### src/rtl/sprite_vram_loader_if.sv
// rtl/sprite_vram_loader_if.sv - pixel stream and VRAM write bus for the sprite loader
//   in_valid/in_data/in_last : pixel source -> loader
//   in_ready                 : loader -> pixel source
//   mem_addr/mem_write/mem_data : loader -> VRAM write port
interface sprite_vram_loader_if #(
  parameter int ADDR_WIDTH = 10,
  parameter int DATA_WIDTH = 8
);
  logic                  in_valid;
  logic [DATA_WIDTH-1:0] in_data;
  logic                  in_last;
  logic                  in_ready;
  logic [ADDR_WIDTH-1:0] mem_addr;
  logic                  mem_write;
  logic [DATA_WIDTH-1:0] mem_data;

  modport master (
    output in_valid, in_data, in_last,
    input  in_ready, mem_addr, mem_write, mem_data
  );

  modport slave (
    input  in_valid, in_data, in_last,
    output in_ready, mem_addr, mem_write, mem_data
  );
endinterface

### src/rtl/sprite_vram_loader.sv
// rtl/sprite_vram_loader.sv - streams one raster-order sprite into VRAM during blanking
//   clock  : system clock
//   reset  : asynchronous active-low reset
//   blank  : 1 while the display is not reading VRAM; writes only happen then
//   start  : one-cycle pulse, (re)starts a load at address 0
//   bus    : pixel stream in, registered VRAM write port out
//   busy   : load in progress
//   done   : one-cycle pulse on a correctly framed load
//   error  : sticky framing error, cleared by start
module sprite_vram_loader #(
  parameter int ADDR_WIDTH  = 10,
  parameter int DATA_WIDTH  = 8,
  parameter int SPRITE_SIZE = 32
) (
  input  logic                  clock,
  input  logic                  reset,
  input  logic                  blank,
  input  logic                  start,
  sprite_vram_loader_if.slave   bus,
  output logic                  busy,
  output logic                  done,
  output logic                  error
);

  localparam int CW = $clog2(SPRITE_SIZE);
  localparam logic [CW-1:0] EDGE_MAX = CW'(SPRITE_SIZE - 1);

  typedef enum logic [1:0] {IDLE, LOAD, DONE} state_t;

  state_t                state, state_next;
  logic [CW-1:0]         sprite_x, sprite_y;
  logic [ADDR_WIDTH-1:0] addr_q;
  logic [DATA_WIDTH-1:0] data_q;
  logic                  write_q;
  logic                  error_q;
  logic                  ready;
  logic                  restart;
  logic                  xfer;
  logic                  last_pixel;

  assign ready      = (state == LOAD) && blank;
  // start is honoured in IDLE and LOAD; in DONE it is dropped.
  assign restart    = start && (state != DONE);
  // A handshake coinciding with a restart is discarded.
  assign xfer       = bus.in_valid && ready && !start;
  assign last_pixel = (sprite_x == EDGE_MAX) && (sprite_y == EDGE_MAX);

  assign bus.in_ready  = ready;
  assign bus.mem_addr  = addr_q;
  assign bus.mem_data  = data_q;
  assign bus.mem_write = write_q;
  assign busy          = (state == LOAD);
  assign done          = (state == DONE);
  assign error         = error_q;

  always_ff @(posedge clock or negedge reset) begin
    if (!reset) state <= IDLE;
    else        state <= state_next;
  end

  always_comb begin
    state_next = state;
    case (state)
      IDLE: if (start) state_next = LOAD;
      LOAD: begin
        if (start) begin
          state_next = LOAD;
        end else if (xfer) begin
          // Correct framing needs in_last exactly on the final pixel; any
          // mismatch ends the load without done.
          if (last_pixel && bus.in_last)      state_next = DONE;
          else if (last_pixel || bus.in_last) state_next = IDLE;
        end
      end
      DONE:    state_next = IDLE;
      default: state_next = IDLE;
    endcase
  end

  always_ff @(posedge clock or negedge reset) begin
    if (!reset) begin
      sprite_x <= '0;
      sprite_y <= '0;
      addr_q   <= '0;
      data_q   <= '0;
      write_q  <= 1'b0;
      error_q  <= 1'b0;
    end else begin
      write_q <= 1'b0;
      if (restart) begin
        sprite_x <= '0;
        sprite_y <= '0;
        error_q  <= 1'b0;
      end else if (xfer) begin
        write_q <= 1'b1;
        addr_q  <= ADDR_WIDTH'(SPRITE_SIZE) * ADDR_WIDTH'(sprite_y) + ADDR_WIDTH'(sprite_x);
        data_q  <= bus.in_data;
        if (sprite_x == EDGE_MAX) begin
          sprite_x <= '0;
          sprite_y <= sprite_y + CW'(1);
        end else begin
          sprite_x <= sprite_x + CW'(1);
        end
        if (last_pixel != bus.in_last) error_q <= 1'b1;
      end
    end
  end

endmodule
### src/flat_wrapper.sv
// flat-port wrapper written by rule: the top's interface ports become plain ports
module sprite_vram_loader_flat 
#(
  parameter int ADDR_WIDTH  = 10,
  parameter int DATA_WIDTH  = 8,
  parameter int SPRITE_SIZE = 32
)
  (clock, reset, blank, start, busy, done, error, bus_in_valid, bus_in_data, bus_in_last, bus_in_ready, bus_mem_addr, bus_mem_write, bus_mem_data);
  sprite_vram_loader_if #(.ADDR_WIDTH(ADDR_WIDTH), .DATA_WIDTH(DATA_WIDTH)) bus_i ();
  input  logic clock;
  input  logic reset;
  input  logic blank;
  input  logic start;
  output logic busy;
  output logic done;
  output logic error;
  input wire logic [$bits(bus_i.in_valid)-1:0] bus_in_valid;
  input wire logic [$bits(bus_i.in_data)-1:0] bus_in_data;
  input wire logic [$bits(bus_i.in_last)-1:0] bus_in_last;
  output wire logic [$bits(bus_i.in_ready)-1:0] bus_in_ready;
  output wire logic [$bits(bus_i.mem_addr)-1:0] bus_mem_addr;
  output wire logic [$bits(bus_i.mem_write)-1:0] bus_mem_write;
  output wire logic [$bits(bus_i.mem_data)-1:0] bus_mem_data;
  assign bus_i.in_valid = bus_in_valid;
  assign bus_i.in_data = bus_in_data;
  assign bus_i.in_last = bus_in_last;
  assign bus_in_ready = bus_i.in_ready;
  assign bus_mem_addr = bus_i.mem_addr;
  assign bus_mem_write = bus_i.mem_write;
  assign bus_mem_data = bus_i.mem_data;
  sprite_vram_loader #(.ADDR_WIDTH(ADDR_WIDTH), .DATA_WIDTH(DATA_WIDTH), .SPRITE_SIZE(SPRITE_SIZE)) u_core (.clock(clock), .reset(reset), .blank(blank), .start(start), .bus(bus_i), .busy(busy), .done(done), .error(error));
endmodule
### config.mk
export PLATFORM = asap7
export DESIGN_NAME = sprite_vram_loader_flat
export DESIGN_NICKNAME = d
export VERILOG_FILES = /design/src/rtl/sprite_vram_loader_if.sv /design/src/rtl/sprite_vram_loader.sv /design/src/flat_wrapper.sv
export SDC_FILE = /design/constraint.sdc
export NUM_CORES = 1
export LEC_CHECK = 0
export ABC_AREA = 0
export BUFFER_PORTS_ARGS = -buffer_cell BUFx2_ASAP7_75t_R
export CELL_PAD_IN_SITES_DETAIL_PLACEMENT = 1
export CELL_PAD_IN_SITES_GLOBAL_PLACEMENT = 2
export CORE_UTILIZATION = 30
export CORNER = TC
export DETAILED_ROUTE_END_ITERATION = 7
export PLACE_DENSITY_LB_ADDON = 0.1
export SLEW_MARGIN = 5
export SYNTH_ARGS = -nofsm -noshare
export SYNTH_HDL_FRONTEND = slang
export SYNTH_SLANG_ARGS = --single-unit
### constraint.sdc
# times in ps, capacitances in fF
create_clock -name clock -period 776 [get_ports clock]
set_clock_uncertainty 20 [all_clocks]
set_input_delay 77.6 -clock clock [delete_from_list [all_inputs] [get_ports clock]]
set_output_delay 77.6 -clock clock [all_outputs]
set_load 2 [all_outputs]
==> key figures, run 1 <==
Yosys
  • Yosys top cell by area: DFFASRHQNx1
  • #FFs+latches synth: 32
  • Syn Area/Cell: 0.145 um2
  • Post-synth ARST share: 100%
  • Synth cell count leaders: 32 x DFFASRHQNx1, 27 x INVx1, 14 x AND2x2
  • Count leader, synth: DFFASRHQNx1
  • Post-Syn Area: 22.5 um2
  • Yosys top cell area share: 53.8%
  • Most common flop cell mapped by yosys: DFFASRHQNx1
  • Syn. warnings: 1
  • Sequential fraction of the synthesis area: 53.8%
  • Top post-synthesis cells by area: DFFASRHQNx1 54%, AND2x2 5.4%, INVx1 5.2%
  • Synth unique cells: 26
  • Cells after Synth: 155

Timing
  • Worst slew margin: 29.4%
  • Max-slew violations: 0
  • RSZ-0062 raised after global routing: no
  • Fmax: 2450 MHz
  • Final Hold Viols: 0
  • Final setup margin: 368 ps
  • Slew at the pin closest to its max-slew limit: 226 ps
  • Final setup fails: 0
  • Post-Route Setup TNS: 0 ps
  • Fin crit period: 408 ps
  • Final Cycle Share: 52.6%

Power
  • Peak supply drop: 0.603 mV
  • Design Power: 103 uW
  • LEAKAGE: 18.6 nW
  • Pwr dens: 3600 nW/um2

Setup path
  • WS Path Type: register to register
  • R2R depth: 5
  • CP Launch Type: register
  • Crit path required time: 790 ps
  • Critical path arrival: 422 ps
  • CP endpoint kind: register
  • Largest fanout on the critical path: 29

Die
  • Die Width: 10.7 um
  • Initial Utilization: 31.2%
  • # IOs: 37
  • Cell row count: 31
  • Core Box Area: 72.3 um2
  • Die area: 114 um2
  • Height of the die: 10.7 um

Global route
  • Largest net degree at the start of global routing: 33
  • Global Route M3 Usage: 9.28%
  • GRT M2 Usage: 10.2%
  • Most Used Layer, Global Route: M2
  • Number of global-route vias before repair: 1546
  • First-pass GRT wire length: 699 um
  • Grt M4 use: 2.38%
  • All-Layer GR Usage: 4.85%
  • Grt ovf: 0

Placed design
  • Pre-CTS WS: 352 ps
  • Post-DP HPWL: 314 um
  • Port bufs: 36
  • RD Place Congestion: 0.496
  • Dpl cells: 277

Clocking
  • CTS Root Cell: BUFx2
  • CTS tree: built
  • Insertion delay to the later sink of the worst-skew pair: 50 ps
  • Post-CTS sizing: 0
  • CTS buffer count: 5
  • Maximum root-to-sink buffer count: 2
  • Clock Sinks: 32
  • Hold buffer count at CTS: 0
  • Post-CTS Setup Inserts: 0
  • Clock slew at reported path FFs: 30 ps
  • Htree depth: 2

Outcome
  • Status: completed

Finish
  • Share of layout cells above drive strength 1: 36.3%
  • # diodes: 0
  • Layout area overhead: 26.6%
  • Fillers: 469
  • Register area: 12.1 um2
  • Area used by multi-input combinational logic: 8.54 um2
  • Cell Count, Final, Fillers Out: 285
  • Final nets: 236

Detailed routing
  • DRT iter0 DRCs: 22
  • Antenna Nets Post-Route: 0
  • Post-DR wirelength/cell: 1.48 um
  • # DRC: 0
  • Routed WL: 421 um
  • Via density: 5.34
  • Via count: 1521
  • 1st-pass router iterations: 3

Job
  • Max-Cap Viols: 0

Hold path
  • Hold Crit Class: input port to async pin
[cell families after synthesis]
logic type	after synthesis	synth area share, %
flip-flops	32	53.8
buffers and inverters	35	8.09
other	1	0.194
AND/OR/NAND/NOR	54	22.4
XOR/XNOR	2	1.42
AO/OA/AOI/OAI	31	14.1
[worst paths after layout]
path                                         from                endpoint  slack, ps
max                               u_core.state[1]      u_core.sprite_x[0]        368
min                                         reset      u_core.sprite_y[0]         27
max reg2reg                       u_core.state[1]      u_core.sprite_x[0]        368
min reg2reg                u_core.bus.mem_addr[0]  u_core.bus.mem_addr[0]         37
max in group asynchronous                   reset      u_core.sprite_x[1]        676
min in group clock         u_core.bus.mem_addr[0]  u_core.bus.mem_addr[0]         37
[cell usage in the layout, fill, tap and decap left out, types with 3 or more instances in the layout]
| cell | n |
|---|---|
| OR5x1 | 3 |
| OA21x2 | 10 |
| AO21x1 | 10 |
| BUFx2 | 41 |
| NOR2x1 | 4 |
| INVx1 | 27 |
| OR3x1 | 6 |
| AND3x1 | 5 |
| NAND2x1 | 10 |
| OR2x2 | 3 |
| AND2x2 | 14 |
| TIEHIx1 | 32 |
| DFFASRHQNx1 | 32 |
| AND3x2 | 3 |
| OAI21x1 | 7 |
[power by group]
| group | total [mW] | switching [mW] | internal [mW] |
|---|---|---|---|
| Sequential | 0.0449 | 0.00205 | 0.0428 |
| Clock | 0.0321 | 0.0164 | 0.0157 |
| Combinational | 0.0258 | 0.0139 | 0.0120 |
[state kept, by name, indices dropped and copies added (netlist names)]
| name | cells |
|---|---|
| u_core.state | 2 |
| u_core.error | 1 |
| u_core.bus.mem_addr | 10 |
| u_core.bus.mem_write | 1 |
| u_core.sprite_x | 5 |
| u_core.bus.mem_data | 8 |
| u_core.sprite_y | 5 |
[worst max-delay path, cell delays in order, from the launching register on]
cell and delay (ps):
DFFASRHQNx1 75, INVx1 26, OR4x1 70, INVx1 124
AND2x2 51, OA21x2 23
[layout make-up]
| class | count | share of cell area [%] |
|---|---|---|
| sequential | 32 | 42.5 |
| multi-input combinational | 87 | 29.9 |
| timing repair buffer | 36 | 9.20 |
| tap | 62 | 6.34 |
| tie | 32 | 4.91 |
| inverter | 28 | 4.34 |
| clock buffer | 7 | 2.50 |
| clock inverter | 1 | 0.255 |
[per-stage QoR]
step	utilization, %	hold slack (ps)	instance area, um2
floorplan	-	36.0	23.9
global placement	38.4	40.8	27.7
detailed placement	38.4	38.8	27.7
CTS	39.5	27.6	28.5
global route	39.5	28.8	28.5
finish	39.5	26.9	28.5
[metal layers]
layer  up-vias  wire length, um
M7           -                0
M6           0                0
M5           0               24
M4          25               27
M3          47              193
M2         851              174
M1         598                -
No activity file was read; power rests on OpenSTA's default activity.
==> inputs of run 2 (changes only) <==
--- a/config.mk
+++ b/config.mk
@@ -5,7 +5,7 @@
 export SDC_FILE = /design/constraint.sdc
 export NUM_CORES = 1
 export LEC_CHECK = 0
-export ABC_AREA = 0
+export ABC_AREA = 1
 export BUFFER_PORTS_ARGS = -buffer_cell BUFx2_ASAP7_75t_R
 export CELL_PAD_IN_SITES_DETAIL_PLACEMENT = 1
 export CELL_PAD_IN_SITES_GLOBAL_PLACEMENT = 2
==> constraint.sdc (replaced) <==
# times in ps, capacitances in fF
create_clock -name clock -period 380 [get_ports clock]
set_clock_uncertainty 20 [all_clocks]
set_input_delay 38 -clock clock [delete_from_list [all_inputs] [get_ports clock]]
set_output_delay 38 -clock clock [all_outputs]
set_load 2 [all_outputs]
==> run 2 against run 1 <==
Global-route usage hardly changed. Cell count rose by 15%. Non-clock buffer count increased by 23. Register-to-register slack lost 290 ps. Core utilization increased by 0.83 points. Via count increased by 8.3%. Critical endpoint is now u_core.sprite_x[2]. Largest power group unchanged.
==> key figures, run 2 <==
Outcome
  • Status: completed (unchanged)

Yosys
  • Sequential fraction of the synthesis area: 49.5% (was 53.8%)
  • Yosys top cell by area: DFFASRHQNx1 (unchanged)
  • Post-synth ARST share: 100% (unchanged)
  • #FFs+latches synth: 32 (unchanged)
  • Syn Area/Cell: 0.145 um2 (about the same)
  • Cells after Synth: 169 (was 155)
  • Count leader, synth: INVx1 (was DFFASRHQNx1)
  • Yosys top cell area share: 49.5% (was 53.8%)
  • Post-Syn Area: 24.5 um2 (was 22.5 um2)
  • Most common flop cell mapped by yosys: DFFASRHQNx1 (unchanged)
  • Synth unique cells: 27 (was 26)
  • Syn. warnings: 1 (unchanged)
  • Top post-synthesis cells by area: DFFASRHQNx1 49%, AO21x1 7.5%, NOR2x1 7.5% (was DFFASRHQNx1 54%, AND2x2 5.4%, INVx1 5.2%)
  • Synth cell count leaders: 33 x INVx1, 32 x DFFASRHQNx1, 21 x AO21x1, 21 x NOR2x1, 8 x NAND2x1 (was 32 x DFFASRHQNx1, 27 x INVx1, 14 x AND2x2)

Timing
  • Final setup fails: 0 (unchanged)
  • Min Hold Slack: 2.79 ps (was 26.9 ps)
  • Fin crit period: 303 ps (was 408 ps)
  • RSZ-0062 raised after global routing: no (unchanged)
  • Max-slew violations: 0 (unchanged)
  • Fmax: 3300 MHz (was 2450 MHz)
  • Post-Route Setup TNS: 0 ps (unchanged)
  • Final Cycle Share: 79.7% (was 52.6%)
  • Slew at the pin closest to its max-slew limit: 146 ps (was 226 ps)
  • Worst slew margin: 54.5% (was 29.4%)
  • Final Hold Viols: 0 (unchanged)

Die
  • Cell row count: 33 (was 31)
  • Die area: 122 um2 (was 114 um2)
  • Height of the die: 11.0 um (was 10.7 um)
  • Die Width: 11.0 um (was 10.7 um)
  • # IOs: 37 (unchanged)
  • Initial Utilization: 30.7% (was 31.2%)
  • Core Box Area: 79.9 um2 (was 72.3 um2)

Clocking
  • Clock Sinks: 32 (unchanged)
  • Clock slew at reported path FFs: 29 ps (was 30 ps)
  • CTS tree: built (unchanged)
  • Htree depth: 2 (unchanged)
  • Post-CTS Setup Inserts: 0 (unchanged)
  • CTS buffer count: 5 (unchanged)
  • Maximum root-to-sink buffer count: 2 (unchanged)
  • Insertion delay to the later sink of the worst-skew pair: 50 ps (about the same)
  • CTS Root Cell: BUFx2 (unchanged)
  • Post-CTS sizing: 0 (unchanged)

Global route
  • All-Layer GR Usage: 4.85% (about the same)
  • Number of global-route vias before repair: 1595 (was 1546)
  • Grt ovf: 0 (unchanged)
  • First-pass GRT wire length: 750 um (was 699 um)
  • Largest net degree at the start of global routing: 33 (unchanged)

Finish
  • Layout area overhead: 31.2% (was 26.6%)
  • Most common cell after layout, fill and taps aside: BUFx2 (unchanged)
  • Final Cell Area: 32.2 um2 (was 28.5 um2)
  • Share of layout cells above drive strength 1: 33.3% (was 36.3%)
  • Largest register FFs: 10 (unchanged)
  • # diodes: 0 (unchanged)
  • Final Core Density: 40.3% (was 39.5%)
  • Final nets: 275 (was 236)
  • Commonest non-fill, non-tap cells in the layout: 62 x BUFx2, 33 x INVx1, 32 x DFFASRHQNx1, 32 x TIEHIx1 (was 41 x BUFx2, 32 x DFFASRHQNx1, 32 x TIEHIx1)

Setup path
  • Crit path required time: 393 ps (was 790 ps)
  • Largest fanout on the critical path: 23 (was 29)
  • Critical path arrival: 316 ps (was 422 ps)
  • R2R depth: 8 (was 5)
  • WS Path Type: register to register (unchanged)
  • CP Launch Type: register (unchanged)
  • CP endpoint kind: register (unchanged)

Detailed routing
  • Via density: 5.04 (was 5.34)
  • Antenna Nets Post-Route: 0 (unchanged)
  • # DRC: 0 (unchanged)
  • Post-DR wirelength/cell: 1.37 um (was 1.48 um)
  • 1st-pass router iterations: 4 (was 3)
  • Via count: 1647 (was 1521)
  • DRT iter0 DRCs: 33 (was 22)
  • Routed WL: 447 um (was 421 um)

Placed design
  • Post-DP HPWL: 336 um (was 314 um)
  • Area after DPL: 29.9 um2 (was 27.7 um2)
  • RD Place Congestion: 0.505 (was 0.496)
  • Port bufs: 36 (unchanged)

Power
  • Pwr dens: 6600 nW/um2 (was 3600 nW/um2)
  • LEAKAGE: 21.1 nW (was 18.6 nW)
  • Peak supply drop: 1.41 mV (was 0.603 mV)
  • Design Power: 212 uW (was 103 uW)

Hold path
  • Hold Crit Class: input port to async pin (unchanged)

Job
  • Max-Cap Viols: 0 (unchanged)
==> run 2: cell count changes in the layout (fill, tap and decap cells not counted), sizes merged, moves of 3 or more <==
cell,before,now
AND2,14,3
AO21,10,21
AOI21,1,7
BUF,43,66
INV,29,36
NAND3,0,3
NOR2,4,27
OA21,10,3
OR2,4,1
OR3,6,2
OR4,3,0
OR5,3,0
==> run 2: what timing repair did <==
action	in CTS	in global routing
hold endpoints to repair	42	1
endpoints found under the setup margin	0	0
hold buffers	20	1
==> run 2: routing by layer <==
metal	up-vias	part of all wire, %	track usage [%]	routed length (um)
M7	-	0	0	0
M4	27	6.9	1.94	31
M6	0	0	0	0
M3	64	46	8.92	204
M2	885	43	11.1	190
M1	671	-	-	-
M5	0	4.7	2.05	21
==> run 2: logic make-up after synthesis <==
| group | share of synthesized area, % |
|---|---|
| flip-flops | 49.5 |
| AO/OA/AOI/OAI | 16.8 |
| other | 0.178 |
| XOR/XNOR | 0.654 |
| AND/OR/NAND/NOR | 23.4 |
| buffers and inverters | 9.51 |
==> run 2: layout make-up <==
type / instances / area (um2)
Clock buffer: 7 / 0.714
Fill cell: 525 / 47.7
Inverter: 36 / 1.66
Multi-Input combinational cell: 95 / 10.0
Sequential cell: 32 / 12.1
Tap cell: 66 / 1.92
Tie cell: 32 / 1.40
Timing Repair Buffer: 59 / 4.33
==> run 2: where the power goes <==
group          switching (mW)  leakage, nW  internal [mW]  total, mW
combinational          0.0310         15.4         0.0287     0.0597
sequential            0.00817         4.89         0.0818     0.0900
clock                  0.0318        0.819         0.0309     0.0627
total                  0.0710         21.1          0.141      0.212
==> run 2: worst max-delay path, cell delays in order (launching register included) <==
cell and delay, ps:
DFFASRHQNx1 82, INVx2 25, NOR2x2 16, INVx4 11, NOR2x2 14, BUFx3 40, AND2x2 37, NAND2x1 12
AND3x1 26
==> run 2: final timing paths <==
kind | startpoint | to | slack, ps
min in group clock | start | u_core.state[0] | 6
setup / recovery | u_core.state[1] | u_core.sprite_x[2] | 77
hold / removal | reset | u_core.bus.mem_data[0] | 3
max in group asynchronous | reset | u_core.bus.mem_addr[7] | 304
setup reg to reg | u_core.state[1] | u_core.sprite_x[2] | 77
hold reg to reg | u_core.sprite_y[4] | u_core.sprite_y[4] | 35
==> run 2: per-stage QoR <==
| stage | cells | worst slack (ps) |
|---|---|---|
| after floorplan | 200 | 116 |
| after global placement | 299 | 81.8 |
| after detailed placement | 299 | 79.4 |
| after CTS | 326 | 75.1 |
| after global routing | 327 | 65.9 |
| final | 327 | 77.0 |
